File: config.mk
export PLATFORM = ihp-sg13g2
export DESIGN_NAME = mdio_mgmt_ctrl
export DESIGN_NICKNAME = d
export VERILOG_FILES = /design/src/rtl/mdio_mgmt_ctrl.sv
export SDC_FILE = /design/constraint.sdc
export NUM_CORES = 1
export LEC_CHECK = 0
export ABC_AREA = 1
export CORE_ASPECT_RATIO = 2
export CORE_MARGIN = 20
export CORE_UTILIZATION = 39
export DETAILED_ROUTE_END_ITERATION = 12
export DONT_BUFFER_PORTS = 1
export HOLD_SLACK_MARGIN = 0.02
export PLACE_DENSITY = 0.64
export SYNTH_ARGS = -nofsm -noshare
export SYNTH_HDL_FRONTEND = slang
export SYNTH_SLANG_ARGS = --single-unit
export TNS_END_PERCENT = 50
File: constraint.sdc
create_clock -name clk -period 4.6 [get_ports clk]
set_input_delay 0.46 -clock clk [delete_from_list [all_inputs] [get_ports clk]]
set_output_delay 0.46 -clock clk [all_outputs]
set_load 0.01 [all_outputs]
File: src/rtl/mdio_mgmt_ctrl.sv
// mdio_mgmt_ctrl: Clause-22 MDIO master arbitrating user commands against a periodic BMSR link poller
module mdio_mgmt_ctrl #(
  parameter int         CLK_DIV       = 25,
  parameter logic [4:0] PHY_ADDR      = 5'd1,
  parameter bit         POLL_EN       = 1'b1,
  parameter int         POLL_INTERVAL = 1000000
) (
  input  logic        clk,
  input  logic        resetn,
  input  logic        cmd_valid,
  output logic        cmd_ready,
  input  logic        cmd_write,
  input  logic [4:0]  cmd_phy,
  input  logic [4:0]  cmd_reg,
  input  logic [15:0] cmd_wdata,
  output logic        rsp_valid,
  output logic [15:0] rsp_rdata,
  output logic        rsp_err,
  output logic        busy,
  output logic        link_up,
  output logic        link_valid,
  output logic        mdc,
  output logic        mdio_o,
  output logic        mdio_t,
  input  logic        mdio_i
);
  localparam int PW = $clog2(2 * CLK_DIV);
  localparam int TW = $clog2(POLL_INTERVAL);
  if (CLK_DIV < 2 || POLL_INTERVAL < 2) begin : g_bad_param
    $error("mdio_mgmt_ctrl: CLK_DIV and POLL_INTERVAL must both be at least 2");
  end
  typedef enum logic [2:0] {IDLE, PRE, HDR, TA, DATA, IDLE_BIT, DONE} state_t;
  state_t          state, nxt, ns;
  logic [PW-1:0]   ph;
  logic [4:0]      cnt, cnt_max;
  logic [31:0]     sh;
  logic [TW-1:0]   timer;
  logic [15:0]     rdata;
  logic            err, rd, is_poll, last_user, poll_pending;
  logic            user_go, poll_go, rise, samp, bit_end, adv, o_nx, t_nx, shift, timer_wrap, poll_done;
  assign cmd_ready  = (state == IDLE) && !(poll_pending && last_user);
  assign poll_go    = (state == IDLE) && poll_pending && (!cmd_valid || last_user);
  assign user_go    = cmd_valid && cmd_ready;
  assign rise       = ph == PW'(CLK_DIV - 1);
  assign samp       = ph == PW'(CLK_DIV);
  assign bit_end    = ph == PW'(2 * CLK_DIV - 1);
  assign timer_wrap = timer == TW'(POLL_INTERVAL - 1);
  // Bit-boundary bookkeeping: which field comes next and what the line carries for it
  always_comb begin
    nxt     = state == PRE ? HDR : state == HDR ? TA : state == TA ? DATA : state == DATA ? IDLE_BIT : DONE;
    cnt_max = state == PRE ? 5'd31 : state == HDR ? 5'd13 : state == TA ? 5'd1 : state == DATA ? 5'd15 : 5'd0;
    adv     = bit_end && cnt == cnt_max;
    ns      = adv ? nxt : state;
    shift   = ns == HDR || ns == TA || ns == DATA;
    o_nx    = shift ? sh[31] : 1'b1;
    t_nx    = (ns == PRE || ns == HDR) ? 1'b0 : (ns == TA || ns == DATA) ? rd : 1'b1;
  end
  assign poll_done = state == IDLE_BIT && bit_end && is_poll;
  always_ff @(posedge clk) begin
    if (!resetn) begin
      state        <= IDLE;
      ph           <= '0;
      cnt          <= '0;
      sh           <= '0;
      rd           <= 1'b0;
      is_poll      <= 1'b0;
      last_user    <= 1'b0;
      poll_pending <= 1'b0;
      timer        <= '0;
      rdata        <= '0;
      err          <= 1'b0;
      mdc          <= 1'b0;
      mdio_o       <= 1'b1;
      mdio_t       <= 1'b1;
      rsp_valid    <= 1'b0;
      rsp_rdata    <= '0;
      rsp_err      <= 1'b0;
      busy         <= 1'b0;
      link_up      <= 1'b0;
      link_valid   <= 1'b0;
    end else begin
      rsp_valid    <= 1'b0;
      timer        <= (POLL_EN && !timer_wrap) ? timer + TW'(1) : '0;
      poll_pending <= (POLL_EN && timer_wrap) || (poll_pending && !poll_done);
      if (state == IDLE) begin
        if (user_go || poll_go) begin
          state   <= PRE;
          ph      <= '0;
          cnt     <= '0;
          busy    <= 1'b1;
          mdc     <= 1'b0;
          mdio_o  <= 1'b1;
          mdio_t  <= 1'b0;
          rd      <= poll_go || !cmd_write;
          is_poll <= poll_go;
          rdata   <= '0;
          err     <= 1'b0;
          sh      <= poll_go ? {4'b0110, PHY_ADDR, 5'd1, 2'b11, 16'h0000}
                             : {2'b01, cmd_write ? 2'b01 : 2'b10, cmd_phy, cmd_reg, 2'b10, cmd_wdata};
        end
      end else if (state == DONE) begin
        state <= IDLE;
      end else begin
        ph  <= bit_end ? '0 : ph + PW'(1);
        mdc <= bit_end ? 1'b0 : rise ? 1'b1 : mdc;
        if (samp && rd && state == TA && cnt == 5'd1) err <= mdio_i;
        if (samp && rd && state == DATA) rdata <= {rdata[14:0], mdio_i};
        if (bit_end) begin
          state  <= ns;
          cnt    <= adv ? 5'd0 : cnt + 5'd1;
          mdio_o <= o_nx;
          mdio_t <= t_nx;
          if (shift) sh <= {sh[30:0], 1'b0};
          if (ns == DONE) begin
            busy      <= 1'b0;
            last_user <= !is_poll;
            if (is_poll) begin
              link_up    <= err ? 1'b0 : rdata[2];
              link_valid <= 1'b1;
            end else begin
              rsp_valid <= 1'b1;
              rsp_rdata <= rdata;
              rsp_err   <= err;
            end
          end
        end
      end
    end
  end
endmodule

[After elaboration in Yosys (flattened, before gate mapping)]
Index checks and enable logic that the tools add are counted.
Storage, ports and cells
  output and inout port bits: 25
  input bits: 31
  word-level logic and storage cells: 153
  bits in registers: 111
Operators by class
  muxes and demuxes: 57
  reductions and logical operators: 48
  $add $sub $neg: 3
  bitwise gates (word level): 6
  equality and inequality tests: 19
Operators by type and width (count)
  two-way mux 32 bit: 5
  two-way mux 16 bit: 4
  two-way mux 30 bit: 1
  two-way mux 5 bit: 6
  two-way mux 1 bit: 24
  two-way mux 6 bit: 4
  two-way mux 3 bit: 7
  adder 20 x 1 -> 20 bit (second input constant): 1
  == test 20 bit (second input constant): 1
  == test 3 bit (second input constant): 5
  logical AND 1 bit: 13
  == test 3 x 2 -> 1 bit (second input constant): 4
  == test 6 x 5 -> 1 bit (second input constant): 2
  two-way mux 4 bit: 3
  AND reduction 3 bit: 4
  AND reduction 4 bit: 3
  AND reduction 5 bit: 2
  nonzero test 2 bit: 5
  logical OR 1 bit: 8
  adder 6 x 1 -> 6 bit (second input constant): 1
  == test 3 x 1 -> 1 bit (second input constant): 2
  == test 6 bit (second input constant): 1
  two-way mux 2 bit: 3
  inverter 1 bit: 6
  11 further kinds: 18

[Logic depth before layout (Yosys ltp)]
Gate-level depths: netlist of the first run.
  depth after elaboration: 15
  gate-level depth with buffers: 20
  depth with buffers taken out: 17

[Worst setup path after synthesis of the first run]
Ideal clock, no wire load.
  kind: flip-flop to flip-flop
  start point: register state[2]
  end point: register sh[2]
  period minus slack after synthesis: 1.608 ns
  required time: 4.479 ns
  arrival: 1.487 ns
  path buffers: 3
  cell stages (with the launch flop): 19
  setup slack: 2.992 ns
  setup time: 0.121 ns
  path through: dfrbpq_1 > inv_2 > nor3_2 > nor2_1 > xnor2_1 > nor2_1 > nand3_1 > nor2b_1 > nor2_2 > inv_1 > nand2_1 > nand3_1 > buf_4 > nand2_2 > buf_8 > buf_8 > nand2_1 > nand2_1 > nor2_1
Between the ends
  cells in the longest elaborated chain, start to end: 13
  elaborated cells on any way between the ends: 35
  those cells by class: eq/ne (11); mux (12); reduce/logical (12)
Ends and longest elaborated chain
  start: declaration: RTL line 33  | state_t state, nxt, ns;
  start signal: assignment: RTL line 109  | state <= ns;
  == test 3 bit: RTL line 50, 51
  two-way mux 4 bit (3 in a row): RTL line 51  | cnt_max = state == PRE ? 5'd31 : state == HDR ? 5'd13 : state == TA ? 5'd1 : state == DATA ? 5'd15 : 5'd0;
  two-way mux 5 bit: RTL line 51
  == test 5 bit: RTL line 52  | adv = bit_end && cnt == cnt_max;
  logical AND 1 bit: RTL line 52
  two-way mux 3 bit: RTL line 53  | ns = adv ? nxt : state;
  == test 3 x 2 -> 1 bit: RTL line 54  | shift = ns == HDR || ns == TA || ns == DATA;
  logical OR 1 bit (2 in a row): RTL line 54
  nonzero test 2 bit (no source line)
  AND reduction 4 bit (no source line)
  end signal: assignment: RTL line 98  | sh <= poll_go ? {4'b0110, PHY_ADDR, 5'd1, 2'b11, 16'h0000}
  end signal: assignment: RTL line 113  | if (shift) sh <= {sh[30:0], 1'b0};
  end: declaration: RTL line 36  | logic [31:0] sh;
Several ways; a longest one is shown, not always the timed one. The select of a mux whose other input is x is not followed.
A chain may end at the register's enable or synchronous reset.

[Worst setup path in the final report of the first run]
  start point: register ph[0]
  end point: register sh[6]
Between the ends
  cells in the longest elaborated chain, start to end: 8
  elaborated cells on any way between the ends: 11
  those cells by class: eq/ne (4); mux (1); reduce/logical (6)
Ends and longest elaborated chain
  start: declaration: RTL line 34  | logic [PW-1:0] ph;
  start signal: assignment: RTL line 104  | ph <= bit_end ? '0 : ph + PW'(1);
  == test 6 bit (*): RTL line 46  | assign bit_end = ph == PW'(2 * CLK_DIV - 1);
  logical AND 1 bit: RTL line 52
  two-way mux 3 bit: RTL line 53
  == test 3 x 2 -> 1 bit: RTL line 54
  logical OR 1 bit (2 in a row): RTL line 54
  nonzero test 2 bit (no source line)
  AND reduction 4 bit (no source line) (*)
Every way passes the cells marked *; elsewhere a longest branch is shown, timed or not.

==> impl_metrics.yaml, run 1 <==
setup_path:
  required_ps: 4780
  startpoint_type: "flop"
  worstPathMaxFanout: 8
  arrival_ps: 2430
  endpoint_kind: "flop"
  critical_path_class: "reg2reg"
global_routing:
  grt_pass1_vias: 4266
  grt_remaining_overflow: 0
  grt_util_all_layers_pct: 5.97
  grt_max_degree: 52
  grt_pass1_wl_um: 27500
  grt_antenna_before_repair: 0
floorplan:
  dieArea_um2: 40800
  core_um2: 25200
  dieWidth_um: 153
  ios: 56
  rows: 59
  die_h_um: 266
  initial_core_util_pct: 39.7
  tapCellCount: 0
layout:
  multi_input_area_um2: 3800
  n_fill_cell: 1571
  drive_gt1_share_pct: 4.42
  final_util_pct: 45.4
  layout_common_cells: "nand2_1 (128), nor2_1 (113), dfrbpq_1 (111), tiehi (111), inv_1 (70)"
  area_growth_pct: 14.5
  fin_area_um2: 11400
  num-nets-final: 823
  final_common_cell: "nand2_1"
  antenna_cells_inserted: 0
  instances_no_fill: 791
  ff_latch_area_um2: 5440
placed_design:
  place.gp.congestion: 0.502
  place_ws_ps: 2350
  dp_hpwl_um: 13400
  dp_cells: 773
  place_area_um2: 10700
  portBuffers: 0
yosys:
  seq_area_frac_synth_pct: 54.5
  ys_ff_latch: 111
  synthCells: 663
  synth_cell_types: 29
  netlist_area_um2: 9980
  synth_area_per_cell_um2: 15.0
  yosysWarnings: 1
routing:
  wl_metal3_um: 7180
  ant_nets: 0
  drc: 0
  routed_via_density: 5.45
  wl_metal2_um: 9530
  wl_metal4_um: 479
  dr.pass1.iters: 4
  dr_total_vias: 4307
  drt_wl_total_um: 17200
  wl_per_cell_um: 21.7
  drtIter0Drc: 215
timing:
  worstMarginPinSlew_ps: 294
  finalClockSkew_ps: 7.59
  setup_violations: 0
  max_slew_margin_pct: 88.3
  tns_ps: 0
  drv_fanout: 1
  min_period_ps: 2250
  fin_crit_sh_pct: 48.9
  finalHoldViolations: 0
  drv_slew: 0
  rsz0062_at_grt: "no"
  timing.final.ws_setup_ps: 2350
  fmax_ghz: 0.444
  hold_ws_ps: 256
clock_tree:
  htreeDepth: 4
  ctsResizeCount: 0
  cts_buffer_depth: 2
  cts_setup_buffers: 0
  clk_pin_slew_worst_paths_ps: 30
  clk_latency_ps: 300
  clock_sinks: 111
  cts_tree: "done"
  numCtsBuffers: 17
  cts_hold_buf: 0
  cts-root-buf: "buf_8"
power_and_ir_drop:
  leakage_nw: 891
  fin_total_pwr_mw: 2.39
  power.density_nw_per_um2: 209
  ir_worst_vdd_mv: 2.89
outcome:
  violations: "fanout limit"
  status: "complete, but fails checks"
job:
  maxCapViolCount: 0
min_path:
  hold_path.class: "in2reg"
-- worst max-delay path: stages (launching register included) --
cell      delay [ps]
dfrbpq_1         230
nand2b_1         100
nor3_1           240
nand3_1          130
nor2_1            90
nand2_1           80
nor2b_2           90
nand2_1           80
nand2_2           50
nand2_1          100
nand2_1           50
nand3_1          120
nand2_2           90
buf_1            160
buf_1            180
buf_1            180
nand2_1           80
nand2_1           40
nor2_1            30
-- metal layers --
| metal | up-vias | part of all wire, % | global-route usage, % |
|---|---|---|---|
| Metal1 | 2387 | - | - |
| Metal2 | 1853 | 55 | 16.3 |
| Metal3 | 67 | 42 | 8.61 |
| Metal4 | 0 | 2.8 | 0 |
| Metal5 | - | 0 | 0 |
-- kinds of logic (layout without fill, tap and decap cells) --
group           count (synthesis)  count (layout)  synth area share (%)
simple gates                  329             329                  26.5
compound gates                114             114                  11.0
flops                         111             111                  54.5
buf+inv                       104             122                  7.37
xor+xnor                        4               4                 0.582
other cells                     1             111                0.0727
-- synth_stat cells (all sizes together) --
master	count	share of area [%]
nor2b	5	0.49
nor4	5	0.55
nand3	13	1.2
nand2	132	9.7
a21oi	56	5.1
buf	32	3.4
nand2b	7	0.64
a21o	1	0.13
a221oi	2	0.29
nor3	37	3.8
nand3b	4	0.51
xnor2	4	0.58
and2	5	0.45
inv	72	4.0
nand4	5	0.55
dfrbpq	111	55
o21ai	30	2.7
tiehi	1	0.073
nor2	116	8.5
a22oi	25	2.7
-- where the power goes --
group	internal [mW]	switching, mW	total (mW)
sequential	1.38	0.0234	1.41
combinational	0.0638	0.131	0.195
clock	0.521	0.270	0.792
-- flip-flops by register name, indices dropped and copies added (netlist names), 3 cells and up --
signal     cells
ph             6
cnt            5
sh            32
timer         20
rdata         16
rsp_rdata     16
state          3
-- final timing paths --
kind	startpoint	endpoint	slack, ps	cells after the start
setup / recovery	ph[0]	sh[6]	2350	18
hold / removal	resetn	sh[19]	260	2
setup reg to reg	ph[0]	sh[6]	2350	18
hold reg to reg	timer[0]	timer[0]	280	1
-- layout make-up --
| type | count | area share (%) |
|---|---|---|
| sequential | 111 | 47.6 |
| multi-input combinational | 447 | 33.2 |
| tie | 111 | 7.05 |
| clock buffer | 17 | 6.56 |
| inverter | 72 | 3.48 |
| timing repair buffer | 32 | 2.03 |
| clock inverter | 1 | 0.0476 |
Power figures use the tool's default switching activity.
==> run 2: changes to the inputs <==
Clock period 4.6 ns to 2.3 ns, I/O delays scaled along.
==> run 2 against run 1 <==
  * The run still ends with fanout limit unresolved
  * Core utilization is 0.25 points higher
  * First-iteration DRC count is 15% lower
  * Largest cell class unchanged
  * Via count is 0.53% lower
  * Sequential share of layout area is 0.26 points lower
  * Combinational power is 110% higher
  * Maximum frequency is 12% higher
==> impl_metrics.yaml, run 2 (synthesis results as in run 1) <==
outcome:
  status: "complete, but fails checks"
  violations: "fanout limit"
setup_path:
  slowest_stage: "dfrbpq_1"
  reg2reg_depth: 18
  r2r-start: "state[2]"
  required_ps: 2480
  worstPathCellList: "inv_2 -> nor3_2 -> nor2_1 -> xnor2_1 -> nor2_1 -> nand2_1 -> nor2b_2 -> nand2_1 -> nand2_2 -> nand2_1 -> nand2_1 -> nand3_1 -> nand2_2 -> buf_1 -> buf_1 -> nand2_1 -> nand2_1 -> nor2_1"
  rrSetupSlack_ps: 280
  crit_start: "state[2]"
  critPathBufInv: 3
  arrival_ps: 2200
  critical_path_class: "reg2reg"
  crit_family: "simple AND/OR/NAND/NOR gates"
  worstPathMaxFanout: 8
  endpoint_kind: "flop"
  cp.depth: 18
  cpPeakStageDelay_ps: 230
  worst_path_most_repeated_cell: "nand2_1"
  startpoint_type: "flop"
  timing.rr.end: "sh[15]"
  crit_path_end: "sh[15]"
clock_tree:
  cts_tree: "done"
  cts-root-buf: "buf_8"
  clk_pin_slew_worst_paths_ps: 30
  cts_buffer_depth: 2
  clock_sinks: 111
  numCtsBuffers: 17
  htreeDepth: 4
  clk_latency_ps: 300
  cts_setup_buffers: 0
  ctsResizeCount: 0
placed_design:
  place.gp.congestion: 0.507
  dp_cells: 777
  portBuffers: 0
  dp_hpwl_um: 13600
timing:
  min_period_ps: 2020
  finalHoldViolations: 0
  finalClockSkew_ps: 5.62
  drv_slew: 0
  fmax_ghz: 0.496
  worstMarginPinSlew_ps: 338
  setup_violations: 0
  max_slew_margin_pct: 86.5
  rsz0062_at_grt: "no"
  drv_fanout: 1
  tns_ps: 0
  fin_crit_sh_pct: 87.7
power_and_ir_drop:
  p_switching_uw: 857
  power.density_nw_per_um2: 418
  p_seq_share_pct: 58.7
  internal_power_mw: 3.94
  leakage_nw: 888
  combinationalPowerShare_pct: 8.3
  power_frac_clock_pct: 33.0
  ir_worst_vdd_mv: 11.8
  p_sw_share_pct: 17.9
floorplan:
  core_um2: 25200
  tapCellCount: 0
  ios: 56
  initial_core_util_pct: 39.7
  dieArea_um2: 40800
  rows: 59
  die_h_um: 266
  dieWidth_um: 153
global_routing:
  grt_pass1_wl_um: 28100
  grt_pass1_vias: 4297
  grt_remaining_overflow: 0
  grt_antenna_before_repair: 0
  grt_util_all_layers_pct: 6.15
  grt_max_degree: 52
routing:
  wl_per_cell_um: 21.9
  drc: 0
  drtIter0Drc: 183
  routed_via_density: 5.38
  drt_wl_total_um: 17500
  ant_nets: 0
  dr_total_vias: 4284
  dr.pass1.iters: 4
layout:
  num-nets-final: 829
  instances_no_fill: 797
  drive_gt1_share_pct: 4.39
  largest-register: "sh"
  reg_top3: "sh (32), timer (20)"
  largest_reg_flops: 32
  final_common_cell: "nand2_1"
  antenna_cells_inserted: 0
  layout_common_cells: "nand2_1 (128), nor2_1 (113), dfrbpq_1 (111), tiehi (111), inv_1 (70)"
  final_util_pct: 45.7
  area_growth_pct: 15.1
job:
  maxCapViolCount: 0
min_path:
  worstHoldStart: "resetn"
  hold_path.class: "in2reg"
[run 2: cell types whose count changed in the layout (fill, tap and decap cells not counted)]
cell           previous run  this run
dlygate4sd3_1             0         2
buf_1                    32        36
[run 2: timing repair]
| action | CTS | global route |
|---|---|---|
| endpoints found under the setup margin | 0 | 0 |
| endpoints found under the hold margin | 1 | 1 |
| hold buffers | 1 | 1 |
[run 2: power groups by stage]
stage,Sequential [mW],Combinational [mW],Clock (mW)
final,2.81,0.400,1.58
after global routing,2.82,0.460,1.69
after CTS,2.82,0.399,1.62
after detailed placement,2.84,0.394,0
after global placement,2.84,0.392,0
after floorplan,2.82,0.338,0
[run 2: metrics by stage]
step | cell area [um2] | setup WS [ps] | hold WS, ps | power [mW]
finish | 11500 | 284 | 28.9 | 4.80
global route | 11500 | 59.1 | 25.4 | 4.97
CTS | 11500 | 297 | 31.5 | 4.84
detailed placement | 10700 | 320 | 274 | 3.23
global placement | 10700 | 355 | 271 | 3.23
floorplan | 10800 | 692 | 258 | 3.16
[run 2: worst min path at each step]
stage	slack, ps	depth (start not counted)	endpoint
2_1_floorplan	260	1	timer[0]
3_3_place_gp	270	1	timer[0]
3_5_place_dp	270	1	timer[0]
4_1_cts	30	2	sh[19]
5_1_grt	30	2	sh[20]
6_report	30	2	sh[11]
[run 2: final cells by class]
class / count / area [um2]
fillers: 1573 / 13700
flip-flops and latches: 111 / 5440
multi-input cells: 447 / 3800
tie cells: 111 / 806
clock buffers: 17 / 749
inverters: 72 / 397
repair buffers: 38 / 294
clock inverters: 1 / 5.44
[run 2: worst register-to-register path: stages, from the launching register on]
cell and delay (ps):
dfrbpq_1 230, inv_2 80, nor3_2 170, nor2_1 80, xnor2_1 100, nor2_1 90, nand2_1 80, nor2b_2 80
nand2_1 80, nand2_2 60, nand2_1 90, nand2_1 50, nand3_1 130, nand2_2 110, buf_1 150, buf_1 170
nand2_1 80, nand2_1 40, nor2_1 30
[run 2: per-layer routing]
layer | global-route usage, % | vias up | wire [um]
Metal3 | 8.46 | 50 | 7050
Metal4 | 0 | 0 | 405
Metal1 | - | 2396 | -
Metal5 | 0 | - | 0
Metal2 | 17.3 | 1838 | 10000
==> run 3: changes to the inputs <==
Settings changed: ABC_AREA 1 to not set, CORE_UTILIZATION 39 to 29, PLACE_DENSITY 0.64 to 0.52.
==> run 3 against run 2 <==
  * The flow still finishes with violations (fanout limit)
  * Combinational power down 56%
  * Sequential power down 5%
  * Clock-buffer cell count unchanged
  * Critical endpoint is now sh[28]
  * Setup slack better by 35 ps
  * Final area up 3.9%
  * Largest power group unchanged
  * Via count down 5.6%
  * Routed wire length up 6.5%
  * Clock skew up 3.9 ps
  * Final cell count down 8.4%
  * Core utilization down 12 points
==> impl_metrics.yaml, run 3 <==
outcome:
  status: "complete, but fails checks"
  violations: "fanout limit"
global_routing:
  grt_pass1_vias: 4298
  grt_util_all_layers_pct: 4.86
  grt_remaining_overflow: 0
  grt_max_degree: 60
  grt_pass1_wl_um: 29200
  grt_antenna_before_repair: 0
setup_path:
  startpoint_type: "flop"
  required_ps: 2480
  arrival_ps: 2170
  endpoint_kind: "flop"
  critical_path_class: "reg2reg"
  worstPathMaxFanout: 8
layout:
  area_growth_pct: 13.9
  fin_area_um2: 11900
  largest-register: "sh"
  drive_gt1_share_pct: 3.70
  n_fill_cell: 2363
  num-nets-final: 762
  layout_common_cells: "dfrbpq_1 (111), tiehi (111), nor2_1 (74), and2_1 (55), mux2_1 (50)"
  reg_top3: "sh (32), timer (20)"
  largest_reg_flops: 32
  antenna_cells_inserted: 0
  ff_latch_area_um2: 5440
  multi_input_area_um2: 4430
routing:
  drt_wl_total_um: 18600
  wl_metal3_um: 7270
  wl_per_cell_um: 25.5
  drc: 0
  routed_via_density: 5.54
  dr_total_vias: 4043
  wl_metal4_um: 325
  ant_nets: 0
  wl_metal2_um: 11000
  dr.pass1.iters: 4
  drtIter0Drc: 176
clock_tree:
  cts_tree: "done"
  cts_setup_buffers: 0
  numCtsBuffers: 17
  clk_latency_ps: 300
  ctsResizeCount: 0
  htreeDepth: 4
  cts-root-buf: "buf_8"
  cts_buffer_depth: 2
  clock_sinks: 111
  clk_pin_slew_worst_paths_ps: 30
  cts_hold_buf: 1
placed_design:
  place_area_um2: 11100
  place_ws_ps: 363
  portBuffers: 0
  place.gp.congestion: 0.502
  dp_hpwl_um: 14100
timing:
  worstMarginPinSlew_ps: 372
  drv_slew: 0
  hold_ws_ps: 31.0
  min_period_ps: 1980
  fin_crit_sh_pct: 86.1
  max_slew_margin_pct: 85.2
  rsz0062_at_grt: "no"
  finalHoldViolations: 0
  drv_fanout: 1
  fmax_ghz: 0.505
  finalClockSkew_ps: 9.55
  tns_ps: 0
  timing.final.ws_setup_ps: 319
  setup_violations: 0
yosys:
  synth_area_per_cell_um2: 17.6
  synth_cell_types: 35
  synth-compound-area-share_pct: 8.56
  synth.area.mux_share_pct: 8.85
  synth_top_cell_area_share_pct: 51.9
  synth.area.top_cells: "dfrbpq_1 (52%), mux2_1 (8.7%), nor2_1 (5.1%), and2_1 (4.8%), nand2_1 (3.2%)"
  ys.flop_type: "dfrbpq_1"
  netlist_area_um2: 10500
  yosysWarnings: 1
  seq_area_frac_synth_pct: 51.9
  yosysMostFrequentCell: "dfrbpq_1"
  synthCells: 596
  synth_comb_area_leader: "simple AND/OR/NAND/NOR gates"
  ys_ff_latch: 111
  yosysTopAreaCell: "dfrbpq_1"
  ys_top_cells_by_count: "dfrbpq_1 (111), nor2_1 (74), and2_1 (55)"
  synth_xor_area_share_pct: 3.46
  yosys.area_share.simple_pct: 21.4
floorplan:
  initial_core_util_pct: 29.6
  dieWidth_um: 174
  die_h_um: 309
  ios: 56
  tapCellCount: 0
  rows: 70
  dieArea_um2: 53900
  core_um2: 35400
power_and_ir_drop:
  power.density_nw_per_um2: 373
  ir_worst_vdd_mv: 5.70
  leakage_nw: 1510
job:
  maxCapViolCount: 0
min_path:
  hold_path.class: "in2reg"
## run 3: layout make-up
cell class,count,area share [%]
Sequential cell,111,45.6
Multi-Input combinational cell,421,37.2
Tie cell,111,6.75
Clock buffer,17,6.28
Timing Repair Buffer,54,3.50
Inverter,15,0.684
Clock inverter,1,0.0456
## run 3: stage by stage
stage                     total power, mW  utilization [%]  cells
after global placement               2.87             31.4    710
final                                4.45             33.7    730
after detailed placement             2.87             31.4    710
after floorplan                      2.84                -    706
after CTS                            4.49             33.6    729
after global routing                 4.59             33.7    730
## run 3: worst paths after layout
check             slack [ps]  depth (start not counted)  startpoint      endpoint
setup reg to reg         320                          9    state[2]        sh[28]
hold reg to reg          310                          2    rdata[7]      rdata[8]
hold / removal            30                          1      resetn  rsp_rdata[4]
setup / recovery         320                          9    state[2]        sh[28]
## run 3: metal layers
metal,part of all wire [%],track usage (%),vias up
Metal1,-,-,2269
Metal2,59,13.7,1737
Metal3,39,6.55,37
Metal4,1.7,0.135,0
Metal5,0,0,-
## run 3: cells by family (layout without fill, tap and decap cells)
logic type             count (synthesis)  after routing
AO/OA/AOI/OAI                         88             88
flip-flops                           111            111
multiplexers                          51             51
other                                  1            111
buffers and inverters                 63             87
XOR/XNOR                              25             25
AND/OR/NAND/NOR                      257            257
## run 3: report_power, final
group	internal, mW	switching (mW)
registers	2.65	0.0179
clock network	1.04	0.557
logic	0.0656	0.110
total	3.76	0.685
## run 3: critical path, stage by stage (launching register included)
cell and delay [ps]:
dfrbpq_1 250, xnor2_1 210, xor2_1 130, a221oi_1 340
nor2_1 130, a21o_1 130, o21ai_1 100, buf_2 160
buf_1 210, mux2_1 200
